==> src/rtl/uart_rx_frame.sv <==
// uart_rx_frame: 8E1 serial receiver (start, 8 data LSB first, even parity, stop).
// Define UART_RX_MAJORITY_EN for 2-of-3 majority sampling around every bit centre.
module uart_rx_frame #(
  parameter int CLKS_PER_BIT = 5208,
  parameter int HALF_BIT     = CLKS_PER_BIT / 32'sd2
) (
  input  logic       clk,
  input  logic       n_rst,
  input  logic       rx_line,
  output logic [7:0] data,
  output logic       rx_valid,
  output logic       parity_err,
  output logic       frame_err,
  output logic       busy
);

  localparam int CNT_W = (CLKS_PER_BIT > 32'sd2) ? $clog2(CLKS_PER_BIT) : 32'sd2;
  localparam logic [CNT_W-1:0] CNT_ZERO = {CNT_W{1'b0}};
  localparam logic [CNT_W-1:0] CNT_ONE  = CNT_W'(32'd1);
  localparam logic [CNT_W-1:0] LAST_CNT = CNT_W'(CLKS_PER_BIT - 32'sd1);

  typedef enum logic [2:0] {
    ST_IDLE   = 3'd0,
    ST_START  = 3'd1,
    ST_DATA   = 3'd2,
    ST_PARITY = 3'd3,
    ST_STOP   = 3'd4
  } state_t;

  function automatic logic even_par(input logic [7:0] d);
    return ^d;
  endfunction

  state_t           state_r, state_nxt_s;
  logic [CNT_W-1:0] cnt_r, cnt_nxt_s;
  logic [2:0]       bit_idx_r, bit_idx_nxt_s;
  logic [7:0]       shift_r, shift_nxt_s;
  logic             par_r, par_nxt_s;
  logic [7:0]       data_r, data_nxt_s;
  logic             valid_r, valid_nxt_s;
  logic             perr_r, perr_nxt_s;
  logic             ferr_r, ferr_nxt_s;
  logic             busy_r;
  logic             rx_meta_r, rx_sync_r, rx_prev_r;
  logic             tick_s, smp_s;

  // Two-flop synchronizer plus one delayed copy for falling-edge detection
  always_ff @(posedge clk) begin
    if (n_rst) begin
      rx_meta_r <= 1'b1;
      rx_sync_r <= 1'b1;
      rx_prev_r <= 1'b1;
    end else begin
      rx_meta_r <= rx_line;
      rx_sync_r <= rx_meta_r;
      rx_prev_r <= rx_sync_r;
    end
  end

`ifdef UART_RX_MAJORITY_EN
  localparam logic [CNT_W-1:0] HALF_TICK = CNT_W'(HALF_BIT);

  function automatic logic maj3(input logic a, input logic b, input logic c);
    return (a & b) | (a & c) | (b & c);
  endfunction

  logic [1:0] hist_r;
  logic       pend_r;

  // Keeps samples T-1 and T; pend_r marks the cycle after T (counter already wrapped)
  always_ff @(posedge clk) begin
    if (n_rst) begin
      hist_r <= 2'b11;
      pend_r <= 1'b0;
    end else begin
      hist_r <= {hist_r[0], rx_sync_r};
      pend_r <= (state_r inside {ST_DATA, ST_PARITY, ST_STOP}) && (cnt_r == LAST_CNT);
    end
  end

  assign smp_s  = maj3(hist_r[1], hist_r[0], rx_sync_r);
  assign tick_s = (state_r == ST_START) ? (cnt_r == HALF_TICK) : pend_r;
`else
  localparam logic [CNT_W-1:0] HALF_TICK = CNT_W'(HALF_BIT - 32'sd1);

  assign smp_s  = rx_sync_r;
  assign tick_s = (state_r == ST_START) ? (cnt_r == HALF_TICK) : (cnt_r == LAST_CNT);
`endif

  // Next-state, sampling and result computation
  always_comb begin
    state_nxt_s   = state_r;
    cnt_nxt_s     = cnt_r;
    bit_idx_nxt_s = bit_idx_r;
    shift_nxt_s   = shift_r;
    par_nxt_s     = par_r;
    data_nxt_s    = data_r;
    valid_nxt_s   = 1'b0;
    perr_nxt_s    = perr_r;
    ferr_nxt_s    = ferr_r;

    case (state_r)
      ST_IDLE: begin
        bit_idx_nxt_s = 3'd0;
        // A line still low after a bad stop bit has no edge, so it cannot retrigger
        if (rx_prev_r && !rx_sync_r) begin
          state_nxt_s = ST_START;
        end else begin
          state_nxt_s = ST_IDLE;
        end
      end
      ST_START: begin
        if (tick_s) begin
          if (!smp_s) begin
            state_nxt_s = ST_DATA;
          end else begin
            state_nxt_s = ST_IDLE;
          end
        end else begin
          state_nxt_s = ST_START;
        end
      end
      ST_DATA: begin
        if (tick_s) begin
          shift_nxt_s[bit_idx_r] = smp_s;
          bit_idx_nxt_s          = bit_idx_r + 3'd1;
          if (bit_idx_r == 3'd7) begin
            state_nxt_s = ST_PARITY;
          end else begin
            state_nxt_s = ST_DATA;
          end
        end else begin
          state_nxt_s = ST_DATA;
        end
      end
      ST_PARITY: begin
        if (tick_s) begin
          par_nxt_s   = smp_s;
          state_nxt_s = ST_STOP;
        end else begin
          state_nxt_s = ST_PARITY;
        end
      end
      ST_STOP: begin
        if (tick_s) begin
          data_nxt_s  = shift_r;
          perr_nxt_s  = (even_par(shift_r) != par_r);
          ferr_nxt_s  = ~smp_s;
          valid_nxt_s = 1'b1;
          state_nxt_s = ST_IDLE;
        end else begin
          state_nxt_s = ST_STOP;
        end
      end
      default: begin
        state_nxt_s = ST_IDLE;
      end
    endcase

    // Counter restarts on frame entry/exit and at DATA entry, otherwise free-runs per bit
    if (state_r == ST_IDLE || state_nxt_s == ST_IDLE ||
        (state_r == ST_START && state_nxt_s != ST_START)) begin
      cnt_nxt_s = CNT_ZERO;
    end else if (cnt_r == LAST_CNT) begin
      cnt_nxt_s = CNT_ZERO;
    end else begin
      cnt_nxt_s = cnt_r + CNT_ONE;
    end
  end

  // State and output registers
  always_ff @(posedge clk) begin
    if (n_rst) begin
      state_r   <= ST_IDLE;
      cnt_r     <= CNT_ZERO;
      bit_idx_r <= 3'd0;
      shift_r   <= 8'd0;
      par_r     <= 1'b0;
      data_r    <= 8'd0;
      valid_r   <= 1'b0;
      perr_r    <= 1'b0;
      ferr_r    <= 1'b0;
      busy_r    <= 1'b0;
    end else begin
      state_r   <= state_nxt_s;
      cnt_r     <= cnt_nxt_s;
      bit_idx_r <= bit_idx_nxt_s;
      shift_r   <= shift_nxt_s;
      par_r     <= par_nxt_s;
      data_r    <= data_nxt_s;
      valid_r   <= valid_nxt_s;
      perr_r    <= perr_nxt_s;
      ferr_r    <= ferr_nxt_s;
      busy_r    <= (state_nxt_s != ST_IDLE);
    end
  end

  assign data       = data_r;
  assign rx_valid   = valid_r;
  assign parity_err = perr_r;
  assign frame_err  = ferr_r;
  assign busy       = busy_r;

endmodule

==> config.mk <==
export PLATFORM = ihp-sg13g2
export DESIGN_NAME = uart_rx_frame
export DESIGN_NICKNAME = d
export VERILOG_FILES = /design/src/rtl/uart_rx_frame.sv
export SDC_FILE = /design/constraint.sdc
export NUM_CORES = 1
export LEC_CHECK = 0
export ABC_AREA = 0
export ABC_CLOCK_PERIOD_IN_PS = 1500
export BUFFER_PORTS_ARGS = -buffer_cell sg13g2_buf_2
export CORE_UTILIZATION = 59
export DETAILED_ROUTE_END_ITERATION = 8
export PLACE_DENSITY = 0.79
export SLEW_MARGIN = 40
export SYNTH_ARGS = -nofsm -noshare
export SYNTH_HDL_FRONTEND = slang
export SYNTH_SLANG_ARGS = --single-unit
export TNS_END_PERCENT = 5
==> constraint.sdc <==
create_clock -name clk -period 1.5 [get_ports clk]
set_input_delay 0.3 -clock clk [delete_from_list [all_inputs] [get_ports clk]]
set_output_delay 0.3 -clock clk [all_outputs]
set_load 0.03 [all_outputs]
### Word level (Yosys, flattened, before mapping)

Cells that the tools add are included.
Widths: inputs -> output; s select.

* bits in registers: 43
* bits of input ports: 3
* output and inout bits: 12

* add/subtract/negate cells: 2
* $lt $le $gt $ge: 2
* equality and inequality tests: 10
* multiplexer cells: 15
* bitwise operators: 2
* reduce and logical (&&, ||, !) cells: 17

Operators by type and width (number)
* $mux 3: 5
* $pmux 3 s5: 1
* $add 13x1->13 const B: 1
* $eq 13x12->1 const B: 1
* $eq 13x13->1 const B: 1
* $bwmux 8: 1
* $reduce_and 2->1: 4
* $reduce_xor 8->1: 1
* $eq 3x2->1 const B: 2
* $eq 3x3->1 const B: 2
* $logic_not 3->1: 2
* $pmux 3 s2: 1
* $mux 1: 5
* $lt 3x4->1 const B: 1
* $add 3x1->3 const B: 1
* $demux 1 s3: 1
* $eq 3x1->1 const B: 1
* $ge 3x1->1 const B: 1
* $logic_and 1x1->1: 3
* $ne 3x1->1 const B: 1
* $reduce_bool 3->1: 1
* $reduce_or 3->1: 1
* $logic_or 1x1->1: 2
* $mux 2: 1
* other kinds (6): 7

### Longest topological paths before layout

Gate-level depths: netlist of run 1.

* depth after elaboration: 8
* depth in mapped cells: 7
* gate-level depth less buffers: 5

### Worst setup path before layout of run 1

Ideal clock, no wire load.

* path kind: register to register
* start point: register cnt_r[2]
* end point: register shift_r[2]
* setup time: 117 ps
* arrival: 1153 ps
* data required time: 1383 ps
* path slack: 230 ps
* cell stages (with the launch flop): 7
* cells stage by stage: dfrbpq_1 -> nand3_1 -> or4_2 -> buf_4 -> nor4_1 -> mux2_1 -> and2_1

* longest elaborated chain between the ends: 3
* elaborated cells on any way between the ends: 4
* those cells by class: 2 x eq/ne; 1 x mux; 1 x reduce/logical

RTL lines
* from (decl): line 35 `logic [CNT_W-1:0] cnt_r, cnt_nxt_s;`
* from (signal assigned): line 186 `cnt_r <= cnt_nxt_s;`
* $eq 13x13->1 / $eq 13x12->1 (equally long branches): line 87 `assign tick_s = (state_r == ST_START) ? (cnt_r == HALF_TICK) : (cnt_r == LAST_CNT);`
* $mux 1 (*): line 87
* $reduce_and 2->1 (no line) (*)
* to (signal assigned): line 188 `shift_r <= shift_nxt_s;`
* to (decl): line 37 `logic [7:0] shift_r, shift_nxt_s;`

Mark *: on every way between the ends. The rest lies on a longest branch, timed or not.
A chain may end at the register's enable or synchronous reset.

### Final worst setup path of run 1

* start point: register cnt_r[4]
* end point: register shift_r[2]

The elaborated chain is that of the path after synthesis.

==> impl_metrics.env, run 1 <==
export IMPL_power_density_nw_per_um2=442
export IMPL_vdd_drop_max_uv=7150
export IMPL_ant_nets=0
export IMPL_path_cells="nand3_1 > or4_2 > nor4_1 > mux2_1 > and2_1"
export IMPL_n_antenna_cell=0
export IMPL_overflow=0
export IMPL_synthDistinctLibCells=29
export IMPL_start_kind="flip-flop"
export IMPL_setup_viol=0
export IMPL_io_buffer_count=14
export IMPL_cts_root_buf="buf_4"
export IMPL_tns_ns=0
export IMPL_cts_buffer_depth=2
export IMPL_cts_buffers=9
export IMPL_clock_sinks=43
export IMPL_internal_power_mw=1.79
export IMPL_place_gp_congestion=0.455
export IMPL_max_stage_delay_ns=0.33
export IMPL_clk_pin_slew_ns=0.04
export IMPL_slew_headroom=0.860
export IMPL_drc=0
export IMPL_antenna_found_initial=0
export IMPL_vias=1753
export IMPL_power_switching_uw=285
export IMPL_cts_hold_buf=0
export IMPL_placed_cells=304
export IMPL_synth_top_area_frac=0.518
export IMPL_slew_viol_final=0
export IMPL_start_util=0.621
export IMPL_worst_path_max_delay_cell="or4_2"
export IMPL_cts_tree="built"
export IMPL_syn_area_um2=4070
export IMPL_cp_max_fo=6
export IMPL_area_growth_syn_to_layout_pct=15.2
export IMPL_track_usage=0.0663
export IMPL_finalNetCount=319
export IMPL_crit_arrival_ns=1.52
export IMPL_register_area_um2=2110
export IMPL_worst_pin_slew_ns=0.351
export IMPL_hold_path_class="input port to flip-flop"
export IMPL_drive_above_1_share=0.113
export IMPL_wl_per_cell_um=19.4
export IMPL_status="complete, no violations"
export IMPL_hpwl_um=4830
export IMPL_taps=0
export IMPL_drt_wl_total_um=6190
export IMPL_synth_area_leaders="dfrbpq_1 (52%), nand2_1 (6.8%), nor2_1 (5.0%)"
export IMPL_fill_cells=296
export IMPL_synthTopCellsByCount="dfrbpq_1 (43), nand2_1 (38), nor2_1 (28)"
export IMPL_ys_seq_area_frac=0.518
export IMPL_yosysMostFrequentCell="dfrbpq_1"
export IMPL_p_comb_frac=0.021
export IMPL_synth_ff_type="dfrbpq_1"
export IMPL_yosys_area_top_type="dfrbpq_1"
export IMPL_pwr_share_seq=0.747
export IMPL_ys_warn_count=1
export IMPL_first_iter_violations=123
export IMPL_period_share=0.933
export IMPL_syn_avg_cell_area_um2=16.7
export IMPL_drv_fanout=0
export IMPL_rsz0062_at_grt="true"
export IMPL_grt_pass1_wl_um=10300
export IMPL_die_area_um2=13900
export IMPL_p_sw_frac=0.138
export IMPL_p_leak_nw=138
export IMPL_first_global_vias=1784
export IMPL_multi_input_area_um2=1790
export IMPL_ys_ff_latch=43
export IMPL_die_w_um=118
export IMPL_hold_viol=0
export IMPL_drt_pass1_iter_count=4
export IMPL_routed_via_density=5.50
export IMPL_max_cap_violations=0
export IMPL_die_h_um=118
export IMPL_synth_cells=243
export IMPL_fmax_ghz=0.714
export IMPL_h_tree_depth=3
export IMPL_criticalPathCategory="flip-flop to flip-flop"
export IMPL_critPathRequiredTime_ns=1.61
export IMPL_num_rows=21
export IMPL_io_pins=15
export IMPL_coreArea_um2=6550
export IMPL_finalCriticalPeriod_ns=1.40
export IMPL_grt_max_degree=9
export IMPL_instances_no_fill=319
export IMPL_insertion_delay_ns=0.22
export IMPL_end_kind="flip-flop"
export IMPL_clockPowerShare=0.231
export IMPL_finalClockSkew_ns=0.00557
-- per-stage QoR --
| stage | hold slack (ns) | utilization | total power, mW | instance area (um2) | setup slack [ns] |
|---|---|---|---|---|---|
| floorplan | 0.265 | - | 1.60 | 4370 | 0.230 |
| global placement | 0.270 | 0.689 | 1.61 | 4520 | 0.0950 |
| detailed placement | 0.273 | 0.689 | 1.61 | 4520 | 0.0348 |
| CTS | 0.226 | 0.713 | 2.09 | 4680 | 0.0219 |
| global route | 0.219 | 0.716 | 2.14 | 4690 | -0.0263 |
| finish | 0.241 | 0.716 | 2.07 | 4690 | 0.0998 |
-- state kept, by name, summed over array words and instances (netlist names) --
name	count
bit_idx_r	3
busy	1
cnt_r	13
data	8
frame_err	1
par_r	1
parity_err	1
rx_meta_r	1
rx_prev_r	1
rx_sync_r	1
rx_valid	1
shift_r	8
state_r	3
-- routing by layer --
layer,up-vias,wire length [um],track usage,share of wire
Metal2,751,3310,0.166,0.53
Metal3,42,2730,0.106,0.44
Metal1,960,-,-,-
Metal4,0,151,0,0.024
Metal5,-,0,0,0
-- path summary, 6_finish.rpt --
| check | startpoint | end | slack, ns | cells after the start |
|---|---|---|---|---|
| worst max-delay path | cnt_r[4] | shift_r[2] | 0.1 | 5 |
| worst min-delay path | rx_line | rx_meta_r | 0.24 | 2 |
| worst max register to register | cnt_r[4] | shift_r[2] | 0.1 | 5 |
| worst min register to register | cnt_r[0] | cnt_r[0] | 0.28 | 1 |
-- worst max-delay path, delay by kind of cell (launching register included) --
family / cells / cell delay [ns]
AND/OR/NAND/NOR: 4 / 0.84
multiplexers: 1 / 0.21
flip-flops: 1 / 0.24
-- repair_timing --
| item | 4_1_cts | 5_1_grt |
|---|---|---|
| gates resized for setup | 0 | 3 |
| setup buffers | 0 | 1 |
| hold endpoints to repair | 0 | 0 |
| endpoints found under the setup margin | 0 | 27 |
-- cell usage in the layout (no fill, tap or decap), types with 3 or more instances in the layout --
cell / instances
mux2_1: 7
xor2_1: 8
dfrbpq_1: 40
dfrbpq_2: 3
nand4_1: 9
nand3_1: 11
nor2_1: 28
a21oi_1: 20
inv_1: 10
nor4_1: 6
and2_1: 12
xnor2_1: 11
buf_1: 15
nand3b_1: 3
nand2b_1: 5
buf_2: 16
nand2_1: 38
nor3_1: 5
tiehi: 43
o21ai_1: 3
or2_1: 5
buf_4: 10
-- power by group through the flow --
stage	Clock (mW)	Combinational, mW	Sequential (mW)
after floorplan	0	0.0337	1.57
after global placement	0	0.0411	1.57
after detailed placement	0	0.0420	1.57
after CTS	0.497	0.0421	1.55
after global routing	0.543	0.0504	1.55
final	0.479	0.0438	1.55
-- cell families (layout without fill, tap and decap cells) --
group,count (synthesis),in the layout,synth area share
other,1,43,0.00178
multiplexers,7,7,0.0312
AND/OR/NAND/NOR,131,131,0.286
AO/OA/AOI/OAI,24,24,0.0548
flip-flops,43,43,0.518
buffers and inverters,18,52,0.0410
XOR/XNOR,19,19,0.0678
-- area by class of cell --
type	count	share of cell area
Clock buffer	9	0.0279
Clock inverter	5	0.00580
Inverter	5	0.00580
Multi-Input combinational cell	181	0.381
Sequential cell	43	0.450
Tie cell	43	0.0665
Timing Repair Buffer	33	0.0623
Power figures use the tool's default switching activity.
==> run 2: changes to the inputs <==
--- a/config.mk
+++ b/config.mk
@@ -7,9 +7,9 @@
 export LEC_CHECK = 0
 export ABC_AREA = 0
-export ABC_CLOCK_PERIOD_IN_PS = 1500
+export ABC_CLOCK_PERIOD_IN_PS = 1700
 export BUFFER_PORTS_ARGS = -buffer_cell sg13g2_buf_2
-export CORE_UTILIZATION = 59
+export CORE_UTILIZATION = 64
 export DETAILED_ROUTE_END_ITERATION = 8
-export PLACE_DENSITY = 0.79
+export PLACE_DENSITY_LB_ADDON = 0.05
 export SLEW_MARGIN = 40
 export SYNTH_ARGS = -nofsm -noshare
==> constraint.sdc (replaced) <==
create_clock -name clk -period 1.7 [get_ports clk]
set_input_delay 0.34 -clock clk [delete_from_list [all_inputs] [get_ports clk]]
set_output_delay 0.34 -clock clk [all_outputs]
set_load 0.05 [all_outputs]
==> run 2 against run 1 <==
  * Highest routed layer unchanged
  * Count of clock-buffer cells in the layout unchanged
  * Sequential share of layout area is 0.48 points higher
  * Largest cell class unchanged
  * Critical endpoint is now par_r
  * Utilization is 5.7 points higher
  * First-iteration DRC count shrank 29%
==> impl_metrics.env, run 2 (synthesized netlist as in run 1, its figures left out) <==
export IMPL_status="complete, no violations"
export IMPL_largest_register_ffs=13
export IMPL_start_util=0.680
export IMPL_track_usage=0.0705
export IMPL_p_total_mw=1.83
export IMPL_tns_ns=0
export IMPL_fill_cells=260
export IMPL_start_kind="flip-flop"
export IMPL_drt_wl_total_um=5820
export IMPL_fin_util=0.773
export IMPL_cts_root_buf="buf_4"
export IMPL_final_cell_mix="dfrbpq_1 (43), tiehi (43), nand2_1 (38), nor2_1 (28), a21oi_1 (20)"
export IMPL_worst_r2r_endpoint="par_r"
export IMPL_n_antenna_cell=0
export IMPL_hold_path_class="input port to flip-flop"
export IMPL_r2r_slack_ns=0.20
export IMPL_fin_ws_ns=0.204
export IMPL_io_pins=15
export IMPL_antenna_found_initial=0
export IMPL_wl_per_cell_um=18.5
export IMPL_insertion_delay_ns=0.22
export IMPL_setup_viol=0
export IMPL_reg2reg_depth=7
export IMPL_cts_resized=0
export IMPL_worstHoldStart="rx_line"
export IMPL_cts_setup_buffers=0
export IMPL_rsz0062_at_grt="false"
export IMPL_overflow=0
export IMPL_slew_headroom=0.861
export IMPL_die_w_um=115
export IMPL_top_register="cnt_r"
export IMPL_cts_hold_buf=0
export IMPL_grt_max_degree=9
export IMPL_clock_sinks=43
export IMPL_finalClockSkew_ns=0.00457
export IMPL_cts_buffers=9
export IMPL_num_rows=20
export IMPL_coreArea_um2=5990
export IMPL_first_global_vias=1823
export IMPL_drv_fanout=0
export IMPL_slew_viol_final=0
export IMPL_finalNetCount=315
export IMPL_cp_max_fo=7
export IMPL_criticalPathCategory="flip-flop to flip-flop"
export IMPL_power_density_nw_per_um2=395
export IMPL_routed_via_density=5.59
export IMPL_drt_pass1_iter_count=4
export IMPL_rr_startpoint="cnt_r[2]"
export IMPL_io_buffer_count=14
export IMPL_cts_buffer_depth=2
export IMPL_area_growth_syn_to_layout_pct=13.7
export IMPL_finalCriticalPeriod_ns=1.50
export IMPL_p_leak_nw=106
export IMPL_grt_pass1_wl_um=10300
export IMPL_ant_nets=0
export IMPL_min_path_cells=2
export IMPL_vdd_drop_max_uv=5060
export IMPL_taps=0
export IMPL_hold_viol=0
export IMPL_h_tree_depth=3
export IMPL_fmax_ghz=0.668
export IMPL_end_kind="flip-flop"
export IMPL_vias=1760
export IMPL_drive_above_1_share=0.0921
export IMPL_worst_pin_slew_ns=0.348
export IMPL_period_share=0.880
export IMPL_clk_pin_slew_ns=0.05
export IMPL_max_cap_violations=0
export IMPL_crit_arrival_ns=1.61
export IMPL_cts_tree="built"
export IMPL_die_h_um=115
export IMPL_first_iter_violations=87
export IMPL_place_gp_congestion=0.455
export IMPL_critPathRequiredTime_ns=1.81
export IMPL_post_place_ws_ns=0.245
export IMPL_die_area_um2=13200
export IMPL_hold_path_end="rx_meta_r"
export IMPL_hpwl_um=4470
export IMPL_drc=0
[run 2: final cells by class]
class | instances | area (um2) | area share
Clock inverter | 5 | 27.2 | 0.00588
Sequential cell | 43 | 2110 | 0.455
Tie cell | 43 | 312 | 0.0674
Multi-Input combinational cell | 181 | 1790 | 0.387
Timing Repair Buffer | 29 | 236 | 0.0510
Clock buffer | 9 | 131 | 0.0282
Inverter | 5 | 27.2 | 0.00588
[run 2: how the worst max path moves through the flow]
stage	startpoint	endpoint	slack [ns]	depth (start not counted)
after floorplan	cnt_r[2]	shift_r[2]	0.43	6
after detailed placement	cnt_r[2]	par_r	0.25	7
after CTS	cnt_r[2]	par_r	0.22	7
after global placement	cnt_r[3]	cnt_r[11]	0.30	6
final	cnt_r[2]	par_r	0.20	7
after global routing	cnt_r[2]	par_r	0.04	7
[run 2: per-layer routing]
layer / global-route usage / vias up / routed length, um
Metal2: 0.179 / 780 / 3010
Metal5: 0 / - / 0
Metal4: 0 / 0 / 129
Metal1: - / 949 / -
Metal3: 0.111 / 31 / 2680
[run 2: critical path, stage by stage, from the launching register on]
cell	delay [ns]
dfrbpq_1	0.26
nand3_1	0.20
nor4_2	0.20
buf_1	0.18
buf_1	0.15
nand4_1	0.16
mux2_1	0.17
and2_1	0.08
[run 2: through the flow]
| step | hold slack (ns) | area (um2) | std cells |
|---|---|---|---|
| detailed placement | 0.278 | 4470 | 301 |
| floorplan | 0.265 | 4370 | 285 |
| CTS | 0.270 | 4630 | 315 |
| finish | 0.281 | 4630 | 315 |
| global route | 0.258 | 4630 | 315 |
| global placement | 0.272 | 4470 | 301 |
[run 2: power breakdown]
part / internal (mW) / switching, mW
Combinational: 0.00871 / 0.0299
Sequential: 1.36 / 0.00228
Clock: 0.203 / 0.220
